--- src/rtl/hash_light_ctrl_if.sv ---
// hash_light_ctrl_if
//   Bundles every handshake and bus signal around the hash controller:
//   the byte-wide message stream in (s_*), the hash-core request/response
//   pair (h_*), the byte-wide digest stream out (d_*), and the busy/err
//   status lines.
//   master : the controller's view (drives s_ready, h_start, h_m, d_valid,
//            d_data, busy, err).
//   slave  : the environment's view (message source, hash core, digest sink).
interface hash_light_ctrl_if;
   logic        s_valid;
   logic [7:0]  s_data;
   logic        s_ready;
   logic        h_start;
   logic [31:0] h_m;
   logic        h_done;
   logic [31:0] h_d;
   logic        d_valid;
   logic [7:0]  d_data;
   logic        d_ready;
   logic        busy;
   logic        err;

   modport master (
      input  s_valid, s_data, h_done, h_d, d_ready,
      output s_ready, h_start, h_m, d_valid, d_data, busy, err
   );

   modport slave (
      output s_valid, s_data, h_done, h_d, d_ready,
      input  s_ready, h_start, h_m, d_valid, d_data, busy, err
   );
endinterface

--- src/rtl/hash_light_ctrl.sv ---
// hash_light_ctrl
//   Collects four message bytes into a 32-bit block, kicks a hash core with
//   a one-cycle start pulse, waits (bounded by TIMEOUT cycles) for the core
//   to finish, then streams the four digest bytes out, most significant first.
//   A core that never answers sets the sticky err flag and the block is dropped.
// Ports
//   clk : single clock, rising edge
//   rst : synchronous active-high reset
//   bus : hash_light_ctrl_if.master
//         s_valid/s_data/s_ready  message byte stream in
//         h_start/h_m             request to the hash core
//         h_done/h_d              response from the hash core
//         d_valid/d_data/d_ready  digest byte stream out
//         busy                    high in every state except LOAD
//         err                     sticky timeout flag
module hash_light_ctrl #(
   parameter int unsigned TIMEOUT = 255
) (
   input logic                clk,
   input logic                rst,
   hash_light_ctrl_if.master  bus
);

   typedef enum logic [1:0] {
      LOAD  = 2'd0,
      START = 2'd1,
      WAIT  = 2'd2,
      EMIT  = 2'd3
   } state_t;

   // The wait counter starts at 0 on the first WAIT cycle, so the last
   // permitted WAIT cycle is the one where it holds TIMEOUT-1.
   localparam logic [15:0] WAIT_LAST = 16'(TIMEOUT - 1);

   state_t      state;
   state_t      state_next;
   logic [1:0]  byte_cnt;
   logic [1:0]  dig_idx;
   logic [15:0] wait_cnt;
   logic [31:0] m_reg;
   logic [31:0] digest;
   logic        err_reg;

   logic        s_xfer;
   logic        d_xfer;
   logic        timeout_hit;

   // Handshake qualifiers; h_done only matters while waiting, and a
   // completion on the last allowed cycle still wins over the timeout.
   always_comb begin
      s_xfer      = bus.s_valid && (state == LOAD);
      d_xfer      = bus.d_ready && (state == EMIT);
      timeout_hit = (state == WAIT) && !bus.h_done && (wait_cnt == WAIT_LAST);
   end

   // State register.
   always_ff @(posedge clk) begin
      if (rst) begin
         state <= LOAD;
      end else begin
         state <= state_next;
      end
   end

   // Next-state logic.
   always_comb begin
      state_next = state;
      case (state)
         LOAD: begin
            if (s_xfer && (byte_cnt == 2'd3)) begin
               state_next = START;
            end
         end
         START: begin
            state_next = WAIT;
         end
         WAIT: begin
            if (bus.h_done) begin
               state_next = EMIT;
            end else if (timeout_hit) begin
               state_next = LOAD;
            end
         end
         EMIT: begin
            if (d_xfer && (dig_idx == 2'd3)) begin
               state_next = LOAD;
            end
         end
         default: begin
            state_next = LOAD;
         end
      endcase
   end

   // Datapath: message assembly, wait counter, digest capture, digest
   // index and the sticky error flag. Both 2-bit counters wrap naturally
   // after their fourth step.
   always_ff @(posedge clk) begin
      if (rst) begin
         byte_cnt <= 2'd0;
         dig_idx  <= 2'd0;
         wait_cnt <= 16'd0;
         m_reg    <= 32'd0;
         digest   <= 32'd0;
         err_reg  <= 1'b0;
      end else begin
         if (s_xfer) begin
            case (byte_cnt)
               2'd0:    m_reg[31:24] <= bus.s_data;
               2'd1:    m_reg[23:16] <= bus.s_data;
               2'd2:    m_reg[15:8]  <= bus.s_data;
               default: m_reg[7:0]   <= bus.s_data;
            endcase
            byte_cnt <= byte_cnt + 2'd1;
         end

         if (state == WAIT) begin
            wait_cnt <= wait_cnt + 16'd1;
         end else begin
            wait_cnt <= 16'd0;
         end

         if ((state == WAIT) && bus.h_done) begin
            digest <= bus.h_d;
         end

         if (timeout_hit) begin
            err_reg <= 1'b1;
         end

         if (d_xfer) begin
            dig_idx <= dig_idx + 2'd1;
         end
      end
   end

   // Outputs are pure functions of state and registers; d_data is forced
   // to zero outside EMIT so nothing stale leaks onto the digest bus.
   always_comb begin
      bus.s_ready = (state == LOAD);
      bus.h_start = (state == START);
      bus.h_m     = m_reg;
      bus.d_valid = (state == EMIT);
      bus.busy    = (state != LOAD);
      bus.err     = err_reg;
      bus.d_data  = 8'd0;
      if (state == EMIT) begin
         case (dig_idx)
            2'd0:    bus.d_data = digest[31:24];
            2'd1:    bus.d_data = digest[23:16];
            2'd2:    bus.d_data = digest[15:8];
            default: bus.d_data = digest[7:0];
         endcase
      end
   end

endmodule
--- src/flat_wrapper.sv ---
// flat-port wrapper written by rule: the top's interface ports become plain ports
module hash_light_ctrl_flat 
#(
   parameter int unsigned TIMEOUT = 255
)
  (clk, rst, bus_s_valid, bus_s_data, bus_h_done, bus_h_d, bus_d_ready, bus_s_ready, bus_h_start, bus_h_m, bus_d_valid, bus_d_data, bus_busy, bus_err);
  hash_light_ctrl_if bus_i ();
  input logic clk;
  input logic rst;
  input wire logic [$bits(bus_i.s_valid)-1:0] bus_s_valid;
  input wire logic [$bits(bus_i.s_data)-1:0] bus_s_data;
  input wire logic [$bits(bus_i.h_done)-1:0] bus_h_done;
  input wire logic [$bits(bus_i.h_d)-1:0] bus_h_d;
  input wire logic [$bits(bus_i.d_ready)-1:0] bus_d_ready;
  output wire logic [$bits(bus_i.s_ready)-1:0] bus_s_ready;
  output wire logic [$bits(bus_i.h_start)-1:0] bus_h_start;
  output wire logic [$bits(bus_i.h_m)-1:0] bus_h_m;
  output wire logic [$bits(bus_i.d_valid)-1:0] bus_d_valid;
  output wire logic [$bits(bus_i.d_data)-1:0] bus_d_data;
  output wire logic [$bits(bus_i.busy)-1:0] bus_busy;
  output wire logic [$bits(bus_i.err)-1:0] bus_err;
  assign bus_i.s_valid = bus_s_valid;
  assign bus_i.s_data = bus_s_data;
  assign bus_i.h_done = bus_h_done;
  assign bus_i.h_d = bus_h_d;
  assign bus_i.d_ready = bus_d_ready;
  assign bus_s_ready = bus_i.s_ready;
  assign bus_h_start = bus_i.h_start;
  assign bus_h_m = bus_i.h_m;
  assign bus_d_valid = bus_i.d_valid;
  assign bus_d_data = bus_i.d_data;
  assign bus_busy = bus_i.busy;
  assign bus_err = bus_i.err;
  hash_light_ctrl #(.TIMEOUT(TIMEOUT)) u_core (.clk(clk), .rst(rst), .bus(bus_i));
endmodule
--- config.mk ---
export PLATFORM = ihp-sg13g2
export DESIGN_NAME = hash_light_ctrl_flat
export DESIGN_NICKNAME = d
export VERILOG_FILES = /design/src/rtl/hash_light_ctrl_if.sv /design/src/rtl/hash_light_ctrl.sv /design/src/flat_wrapper.sv
export SDC_FILE = /design/constraint.sdc
export NUM_CORES = 1
export LEC_CHECK = 0
export CAP_MARGIN = 20
export CORE_ASPECT_RATIO = 0.6
export CORE_UTILIZATION = 45
export CTS_CLUSTER_DIAMETER = 80
export DETAILED_ROUTE_END_ITERATION = 6
export DONT_BUFFER_PORTS = 1
export HOLD_SLACK_MARGIN = 0.08
export MAX_ROUTING_LAYER = Metal4
export PLACE_DENSITY = 0.73
export SLEW_MARGIN = 20
export SYNTH_ARGS = -nofsm -noshare
export SYNTH_HDL_FRONTEND = slang
export SYNTH_SLANG_ARGS = --single-unit
--- constraint.sdc ---
create_clock -name clk -period 1.4 [get_ports clk]
set_input_delay 0.14 -clock clk [delete_from_list [all_inputs] [get_ports clk]]
set_output_delay 0.14 -clock clk [all_outputs]
set_load 0.005 [all_outputs]
--- ihp-sg13g2_excerpts/config.mk ---
# From ihp-sg13g2/config.mk (excerpt)
# The design's config.mk overrides what is set with ?=.
export DONT_USE_CELLS += \
sg13g2_lgcp_1 \
sg13g2_sighold \
sg13g2_slgcp_1 \
sg13g2_dfrbp_2
export IO_PLACER_V ?= Metal2
export IO_PLACER_H ?= Metal3
export CORE_MARGIN ?= 17.5
export PLACE_DENSITY ?= 0.65
export MIN_ROUTING_LAYER    ?= Metal2
export MAX_ROUTING_LAYER    ?= Metal5
--- ihp-sg13g2_excerpts/tech.lef ---
# From ihp-sg13g2/lef/sg13g2_tech.lef (excerpt)
LAYER Metal2
  TYPE ROUTING ;
  DIRECTION VERTICAL ;
  PITCH 0.48 ;
  WIDTH 0.20 ;
END Metal2
LAYER Metal3
  TYPE ROUTING ;
  DIRECTION HORIZONTAL ;
  PITCH 0.42 ;
  WIDTH 0.20 ;
END Metal3
LAYER Metal4
  TYPE ROUTING ;
  DIRECTION VERTICAL ;
  PITCH 0.48 ;
  WIDTH 0.20 ;
END Metal4
LAYER Metal5
  TYPE ROUTING ;
  DIRECTION HORIZONTAL ;
  PITCH 0.42 ;
  WIDTH 0.20 ;
END Metal5
# From ihp-sg13g2/lef/sg13g2_stdcell.lef (excerpt)
SITE CoreSite
  CLASS CORE ;
  SIZE 0.48 BY 3.78 ;
END CoreSite
--- ihp-sg13g2_excerpts/setRC.tcl ---
# From ihp-sg13g2/setRC.tcl (excerpt)
# Resistance in kohm and capacitance in pF, per um of wire. Final timing uses extracted values instead.
set_layer_rc -layer Metal2 -resistance 2.53519E-03 -capacitance 1.69121E-04
set_layer_rc -layer Metal3 -resistance 1.54329E-03 -capacitance 1.82832E-04
set_layer_rc -layer Metal4 -resistance 6.31424E-04 -capacitance 1.66454E-04
set_layer_rc -layer Metal5 -resistance 6.84051E-04 -capacitance 8.57431E-05
set_wire_rc -signal -resistance 2.07259E-03 -capacitance 1.73072E-04
set_wire_rc -clock -resistance 2.48603E-03 -capacitance 1.44812E-04
--- ihp-sg13g2_excerpts/cells.lib ---
/* Parts of the Liberty data used for synthesis and timing (excerpt, values as in the source).
   Cells: for some kinds of gate, the type with the most total area after synthesis. It also covers
   part of the worst setup path after layout. Delay tables are given for some arcs of that path, cut
   to the rows and columns near its slews and loads. The other tables are samples, cut to their
   first index points. Other cells, attributes and tables are omitted. */
/* ihp-sg13g2/lib/sg13g2_stdcell_typ_1p20V_25C.lib */
library (sg13g2_stdcell_typ_1p20V_25C) {
  delay_model : table_lookup;
  capacitive_load_unit (1,pf);
  leakage_power_unit : "1pW";
  time_unit : "1ns";
  voltage_unit : "1V";
  input_threshold_pct_fall : 50;
  input_threshold_pct_rise : 50;
  nom_temperature : 25;
  nom_voltage : 1.2;
  output_threshold_pct_fall : 50;
  output_threshold_pct_rise : 50;
  slew_lower_threshold_pct_fall : 20;
  slew_lower_threshold_pct_rise : 20;
  slew_upper_threshold_pct_fall : 80;
  slew_upper_threshold_pct_rise : 80;
  operating_conditions (sg13g2_stdcell_typ_1p20V_25C) {
    process : 1;
    temperature : 25;
    voltage : 1.2;
  }
  power_lut_template (POWER_7x7ds1) {
    variable_1 : input_transition_time;
    variable_2 : total_output_net_capacitance;
  }
  lu_table_template (TIMING_DELAY_7x7ds1) {
    variable_1 : input_net_transition;
    variable_2 : total_output_net_capacitance;
  }
  power_lut_template (passive_POWER_7x1ds1) {
    variable_1 : input_transition_time;
  }
  cell (sg13g2_a21oi_1) {
    area : 9.072;
    cell_leakage_power : 114.477;
    pin (Y) {
      direction : "output";
      function : "!((A1*A2)+B1)";
      max_capacitance : 0.3;
      timing () {
        related_pin : "A2";
        timing_sense : negative_unate;
        timing_type : combinational;
        cell_fall (TIMING_DELAY_7x7ds1) {
          index_1 ("0.0186, 0.0966, 0.174");
          index_2 ("0.001, 0.0234");
          values ( \
            "0.0437264, 0.138243", \
            "0.0725252, 0.175583", \
            "0.0914559, 0.207923" \
          );
        }
      }
    }
    pin (A1) {
      direction : "input";
      capacitance : 0.00301392;
    }
    pin (A2) {
      direction : "input";
      capacitance : 0.00304949;
    }
    pin (B1) {
      direction : "input";
      capacitance : 0.00287829;
    }
  }
  cell (sg13g2_dfrbpq_1) {
    area : 48.9888;
    cell_leakage_power : 510.516;
    pin (Q) {
      direction : "output";
      function : "IQ";
      max_capacitance : 0.3;
      timing () {
        related_pin : "CLK";
        timing_sense : non_unate;
        timing_type : rising_edge;
        cell_fall (TIMING_DELAY_7x7ds1) {
          index_1 ("0.0186, 0.0966, 0.174");
          index_2 ("0.001, 0.0234");
          values ( \
            "0.154285, 0.209118", \
            "0.191894, 0.246853", \
            "0.217177, 0.272107" \
          );
        }
      }
    }
    pin (CLK) {
      direction : "input";
      capacitance : 0.00276968;
      internal_power () {
        rise_power (passive_POWER_7x1ds1) {
          index_1 ("0.0186, 0.0966, 0.174");
          values ( \
            "0.0110468, 0.0106605, 0.0106869" \
          );
        }
      }
    }
    pin (D) {
      direction : "input";
      capacitance : 0.00141962;
    }
    pin (RESET_B) {
      direction : "input";
      capacitance : 0.00508666;
    }
    ff (IQ,IQN) {
      clear : "RESET_B'";
      clocked_on : "CLK";
      next_state : "D";
    }
  }
  cell (sg13g2_dlygate4sd3_1) {
    area : 16.3296;
    pin (X) {
      direction : "output";
      function : "A";
      max_capacitance : 0.3;
      timing () {
        related_pin : "A";
        timing_sense : positive_unate;
        timing_type : combinational;
        cell_fall (TIMING_DELAY_7x7ds1) {
          index_1 ("0.0186, 0.0966");
          index_2 ("0.001, 0.0234");
          values ( \
            "0.35893, 0.437052", \
            "0.402075, 0.480173" \
          );
        }
      }
    }
    pin (A) {
      direction : "input";
      capacitance : 0.00150175;
    }
  }
  cell (sg13g2_mux4_1) {
    area : 38.1024;
    cell_leakage_power : 464.975;
    pin (X) {
      direction : "output";
      function : "(A0*(!S0*!S1))+(A1*(S0*!S1))+(A2*(!S0*S1))+(A3*(S0*S1))";
      max_capacitance : 0.3;
    }
    pin (A0) {
      direction : "input";
      capacitance : 0.0027824;
    }
    pin (A1) {
      direction : "input";
      capacitance : 0.00275974;
    }
    pin (A2) {
      direction : "input";
      capacitance : 0.00278105;
    }
    pin (A3) {
      direction : "input";
      capacitance : 0.00284281;
    }
    pin (S0) {
      direction : "input";
      capacitance : 0.00824878;
    }
    pin (S1) {
      direction : "input";
      capacitance : 0.00501805;
    }
  }
  cell (sg13g2_nand2_1) {
    area : 7.2576;
    cell_leakage_power : 81.2456;
    pin (Y) {
      direction : "output";
      function : "!(A*B)";
      max_capacitance : 0.3;
      timing () {
        related_pin : "B";
        timing_sense : negative_unate;
        timing_type : combinational;
        cell_rise (TIMING_DELAY_7x7ds1) {
          index_1 ("0.0186, 0.0966");
          index_2 ("0.001, 0.0234");
          values ( \
            "0.0264791, 0.090237", \
            "0.0522366, 0.133473" \
          );
        }
      }
      internal_power () {
        related_pin : "B";
        rise_power (POWER_7x7ds1) {
          index_1 ("0.0186, 0.0966");
          index_2 ("0.001, 0.0234");
          values ( \
            "0.00191815, 0.00206323", \
            "0.00176814, 0.00192937" \
          );
        }
      }
    }
    pin (A) {
      direction : "input";
      capacitance : 0.00288593;
    }
    pin (B) {
      direction : "input";
      capacitance : 0.00297812;
    }
  }
  cell (sg13g2_or2_2) {
    area : 10.8864;
    pin (X) {
      direction : "output";
      function : "(A+B)";
      max_capacitance : 0.6;
      timing () {
        related_pin : "B";
        timing_sense : positive_unate;
        timing_type : combinational;
        cell_fall (TIMING_DELAY_7x7ds1) {
          index_1 ("0.0186, 0.0966");
          index_2 ("0.001, 0.0468, 0.078");
          values ( \
            "0.114227, 0.192783, 0.230313", \
            "0.148559, 0.22736, 0.2652" \
          );
        }
      }
    }
    pin (A) {
      direction : "input";
      capacitance : 0.00245609;
    }
    pin (B) {
      direction : "input";
      capacitance : 0.00228363;
    }
  }
  cell (sg13g2_xor2_1) {
    area : 14.5152;
    cell_leakage_power : 184.817;
    pin (X) {
      direction : "output";
      function : "(A^B)";
      max_capacitance : 0.3;
    }
    pin (A) {
      direction : "input";
      capacitance : 0.00574527;
    }
    pin (B) {
      direction : "input";
      capacitance : 0.00513561;
    }
  }
}
* Yosys cells after proc, flatten, opt, wreduce, memory -nomap -nowiden *
Index checks and enable logic that the tools add are counted.
Widths: inputs -> output; s select.

storage, ports and cells
  logic and storage cells = 54
  bits in registers = 87
  output and inout bits = 45
  input bits = 45

cells by class
  reduce and logical (&&, ||, !) cells = 19
  $add $sub $neg = 3
  equality and inequality tests = 13
  bitwise logic cells = 2
  muxes and demuxes = 7

operator list
  kind                   count
  $pmux 8 s3             1
  $add 16x1->16 const B  1
  $eq 16x8->1 const B    1
  $eq 2x2->1 const B     6
  $mux 2                 4
  $mux 8                 1
  $pmux 2 s4             1
  $reduce_and 2->1       4
  $logic_and 1x1->1      7
  $eq 2x1->1 const B     3
  $logic_not 2->1        3
  $add 2x1->2 const B    2
  $ne 2x1->1 const B     2
  $ne 3x2->1 const B     1
  $reduce_and 3->1       1
  $reduce_or 3->1        1
  $not 1->1              2
  $reduce_bool 2->1      1
  $reduce_or 2->1        1
  $logic_not 1->1        1

* Depth between registers and ports, before layout *
  word-level depth = 6
  depth in mapped cells = 7
  depth with buffers taken out = 5

* Worst setup path before layout *
OpenSTA, ideal clock, no wires.

  path type = register -> register
  from = register u_core.wait_cnt[0]
  to = register u_core.wait_cnt[14]
  arrival = 883 ps
  slack = 391 ps
  stages on the path, launching flop included = 7
  buffers on the path = 2
  required time = 1275 ps
  clock period less this slack = 1009 ps
  library setup time = 125 ps
  path through = dfrbpq_1 and4_1 buf_8 nand4_1 buf_4 or3_1 a21oi_1

on the way
  cells in the longest elaborated chain, start to end = 1

RTL lines
  item                      RTL line                source
  start: declaration        hash_light_ctrl.sv:39   logic [15:0] wait_cnt;
  start signal: assignment  hash_light_ctrl.sv:118  wait_cnt <= wait_cnt + 16'd1;
  $add 16x1->16             hash_light_ctrl.sv:118

Every way passes these cells.
A chain may end at the register's enable or synchronous reset.

* Worst setup path in the final report *
  from = register u_core.state[0]
  to = register u_core.m_reg[29], in the netlist u_core.bus.h_m[29]

on the way
  cells in the longest elaborated chain, start to end = 3

RTL lines
  item                               RTL line                source
  start: declaration                 hash_light_ctrl.sv:35   state_t state;
  start signal: assignment           hash_light_ctrl.sv:61   state <= state_next;
  $logic_not 2->1                    hash_light_ctrl.sv:51   s_xfer = bus.s_valid && (state == LOAD);
  $logic_and 1x1->1                  hash_light_ctrl.sv:51
  $reduce_and 2->1 (no source line)  --
  end signal: assignment             hash_light_ctrl.sv:109  2'd0: m_reg[31:24] <= bus.s_data;
  end: declaration                   hash_light_ctrl.sv:40   logic [31:0] m_reg;

Every way passes these cells.

* Use of the excerpt's cells after synthesis *
cells by type
  cell type         count  total area (sq um)
  dfrbpq_1          87     4262.0
  nand2_1           135    979.8
  a21oi_1           72     653.2
  mux4_1            8      304.8
  xor2_1            10     145.2
  other types (25)  112    1070.5
  total             424    7415.5

* Worst setup path after layout, arc by arc *
Loads are pin plus wire capacitance. Wire resistance can move a delay away from a plain table lookup.

start of the path
  path type = register -> register
  launch clock arrival = 0.2894 ns

arc by arc
  cell type      timing arc  edge in and out  input wire delay (ns)  slew at the input (ns)  fanout  output load (pF)  cell delay (ns)  output arrival (ns)
  dfrbpq_1       CLK to Q    rise to fall     0.0000                 0.0276                  5       0.0200            0.2052           0.4946
  or2_2          B to X      fall to fall     0.0000                 0.0692                  6       0.0415            0.2052           0.6998
  or4_1          C to X      fall to fall     0.0007                 0.0935                  1       0.0048            0.2058           0.9063
  buf_4          A to X      fall to fall     0.0000                 0.0469                  8       0.0376            0.1009           1.0072
  nand2_1        B to Y      fall to rise     0.0013                 0.0427                  1       0.0044            0.0448           1.0533
  a21oi_1        A2 to Y     rise to fall     0.0000                 0.0350                  1       0.0052            0.0677           1.1211
  dlygate4sd3_1  A to X      fall to fall     0.0000                 0.0527                  1       0.0039            0.3879           1.5090

at the end point
  arrival = 1.5090 ns
  required time = 1.5701 ns
  slack = 0.0610 ns

==> impl_summary.md <==
Die
The area of the placeable core is 15,600 um^2. The die covers approximately 27,000 um^2. During tapcell insertion the tool placed 0 well taps. 90 I/O pins were placed.

The vertical die dimension is 134.4 um. The die is roughly 200 um wide. The effective utilization at floorplan is 0.4752. The number of standard-cell rows in the floorplan is 25.

Placed design
Including well taps, the total number of placed cells is ~500. The pre-CTS setup slack is 108.7 ps. In this run the tool buffered the top-level ports with 0 buffer cells.

The HPWL reported at the end of detailed placement is 10.79 mm. At the end of routability-driven placement, the weighted congestion stood at roughly 0.64.

Synthesis
The post-synthesis sequential area ratio is 0.5747. The most used flip-flop cell after synthesis is sg13g2_dfrbpq_1. The netlist uses 30 different library cells. Synthesis produced 424 cells. Each instance of the synthesized netlist takes up on average 17.49 um^2. Summing every instance area after synthesis gives 7415 um^2. Counting flops and latches in the post-synthesis netlist gives 87.

For this run, the number of Yosys warnings is 1.

Cells and area
The area growth from synthesis to final layout is 30.85%. Leaving out fill and tap cells, the most frequent cells in the layout are sg13g2_nand2_1, sg13g2_tiehi, sg13g2_dfrbpq_1, sg13g2_a21oi_1, sg13g2_dlygate4sd3_1. The library cell used most frequently in the layout, excluding fill and tap cells, is sg13g2_nand2_1. The final core utilization is 0.6219.

0 antenna diodes ended up in the layout. The final net count is around 630. Counting the fill cells in the layout gives 766. The non-filler instance count after layout is roughly 600. The proportion of layout cells with a drive suffix above 1 is 0.04738.

GRT
The first global-routing pass estimated 22.84 mm of wire. The number of global-route vias before repair came to about 3,400. The largest net degree at the start of global routing is 62. The number of antenna violations at the first check in global routing was 0. For this run the aggregate overflow at the end of global routing stands at 0. Across every metal layer, demand over resource in global routing totals 0.1045.

Job
Max-cap violations in this run came to 0.

Worst setup path
The type of the worst setup path is reg2reg. Tracing the worst setup path back leads to its startpoint at u_core.state[0]. STA classifies the critical path endpoint as a flip-flop. The startpoint identified for the worst register-to-register timing path is u_core.state[0]. The worst setup path is launched from a flip-flop. The endpoint arrival time on the critical path is 1510 ps. The capture instance of the worst register-to-register path is u_core.bus.h_m[29]. For flop-to-flop paths, the worst setup slack is 60 ps. The critical path required time is 1570 ps. The cell count of the worst reg-to-reg path is 6.

In this run the worst path has a maximum fanout of 8.

Power and ir drop
The proportion of power drawn by the clock network is 0.405. IR analysis of the VDD net gives a maximum drop of 27.30 mV. The logic gate share of total power is 0.039. The static leakage is around 430 nW. The switching power of the nets is 922.4 uW.

The share of total power dissipated in sequential elements is 0.556. The switching share of total power is 0.1489. The power per cell area is between 600 and 700 nW/um^2. The internal portion of total power is 5.273 mW.

STA
For the final routed database, the setup TNS stands at 0 ps. For this run, the top clock speed supported by timing is roughly 750 MHz. The setup-violating endpoint count in the final report is 0.

The post-layout worst setup margin is 61.05 ps. The final number of max-transition violations is 0. Final hold analysis gives a worst-case slack of 92.57 ps. In the finished design, the share of the clock period the worst path needs comes to 0.9564. The setup clock skew after layout is 4.176 ps.

The number of max-fanout violations in the final report is 1. The final hold violation count is 0. The clock period could shrink to about 1300 ps. The measured slew at the worst slew-check pin is 422.5 ps. The relative slew slack is 0.8315.

Route
The number of DRC violations after detailed-routing iteration 0 is 186. In the routed layout, each cell is associated on average with a via count of ~5.5. Dividing the detail-routed wire length by the instance count gives 25.46 um. The first detailed-routing pass ran for 4 iterations. After detailed routing, the total wire length is 15.05 mm.

In the routed design, unresolved DRC markers number 0. Detailed routing inserted a total of 3,251 vias. The number of antenna-violating nets in the routed design is 0.

Clock network
The maximum clock path buffer count is 2. Buffers inserted during clock tree synthesis total 17. The clock tree from TritonCTS is done. The CTS sink count is 87. The clock tree synthesis step divided the H-tree into 4 levels. Clock-pin slew was measured on the worst setup and hold paths at ~30 ps. Clock tree synthesis selected as its root buffer the cell sg13g2_buf_8.

The later-pin clock latency in the skew report is 290 ps.

Worst hold path
The hold path startpoint is bus_d_ready. Along the worst hold path, the cell count comes to 3. The worst min-delay path category is in2reg. The destination of the worst hold path is u_core.state[1].

Run status
The run finished, with violations left. The final reports fail on max-fanout violations.
worst max-delay path, cell delays in order (launching register included):
cell and delay [ps]:
sg13g2_dfrbpq_1 210, sg13g2_or2_2 210, sg13g2_or4_1 210, sg13g2_buf_4 100, sg13g2_nand2_1 40, sg13g2_a21oi_1 70, sg13g2_dlygate4sd3_1 390
cell usage after synthesis, types with 5 or more instances:
library cell | number | share of area
sg13g2_buf_1 | 19 | 0.019
sg13g2_nand4_1 | 7 | 0.010
sg13g2_mux4_1 | 8 | 0.041
sg13g2_nand2_1 | 135 | 0.13
sg13g2_nor2_1 | 16 | 0.016
sg13g2_a21oi_1 | 72 | 0.088
sg13g2_o21ai_1 | 7 | 0.0086
sg13g2_nand3_1 | 7 | 0.0086
sg13g2_and2_1 | 10 | 0.012
sg13g2_buf_2 | 9 | 0.011
sg13g2_dfrbpq_1 | 87 | 0.57
sg13g2_xor2_1 | 10 | 0.020
sg13g2_inv_1 | 5 | 0.0037
routing by layer:
| layer | track usage | routed length [um] | vias up |
|---|---|---|---|
| Metal5 | - | 0 | - |
| Metal3 | 0.1269 | 6980 | 38 |
| Metal2 | 0.1784 | 7869 | 1479 |
| Metal1 | - | - | 1734 |
| Metal4 | 0.001509 | 196 | 0 |
kinds of logic (layout without fill, tap and decap cells):
| group | after synthesis | in the layout | share of synthesized area |
|---|---|---|---|
| AOI/OAI and AO/OA | 79 | 79 | 0.09665 |
| xor gates and xnor gates | 14 | 14 | 0.02740 |
| buffers and inverters | 36 | 117 | 0.03939 |
| DFF | 87 | 87 | 0.5747 |
| muxes | 8 | 8 | 0.04111 |
| other | 1 | 87 | 0.0009787 |
| and+or+nand+nor | 199 | 199 | 0.2197 |
final cells by class:
type / count / area [um^2] / area share
clock inverters: 9 / 48.99 / 0.005049
inverters: 6 / 34.47 / 0.003553
clock buffers: 17 / 749.3 / 0.07723
flip-flops and latches: 87 / 4264 / 0.4394
tie cells: 87 / 631.4 / 0.06507
multi-input cells: 300 / 2859 / 0.2947
repair buffers: 85 / 1116 / 0.1150
worst max-delay path by stage:
stage,end,slack [ps],cells after the start
floorplan,u_core.wait_cnt[14],390,6
global route,u_core.bus.h_m[29],-10,6
CTS,u_core.bus.err,8,3
global placement,u_core.digest[15],120,6
detailed placement,u_core.digest[15],110,6
finish,u_core.bus.h_m[29],60,6
through the flow:
stage / power (mW) / instance area (um^2)
detailed placement: 3.580 / 7943
finish: 6.195 / 9703
floorplan: 3.568 / 8040
global route: 6.359 / 9703
CTS: 6.212 / 9607
global placement: 3.576 / 7943
power groups by stage:
stage          logic (mW)  clock network, mW  registers, mW
6_report            0.243               2.51           3.45
5_1_grt             0.267               2.64           3.45
4_1_cts             0.225               2.54           3.45
3_5_place_dp        0.102                  0           3.48
3_3_place_gp       0.0992                  0           3.48
2_1_floorplan       0.103                  0           3.47
repair_timing:
| item | in CTS | in global routing |
|---|---|---|
| hold buffers | 53 | 0 |
| endpoints found under the hold margin | 71 | 0 |
| resized for setup | 0 | 4 |
| endpoints found under the setup margin | 0 | 12 |
| setup buffers | 0 | 1 |
(Power assumes the default switching activity.)
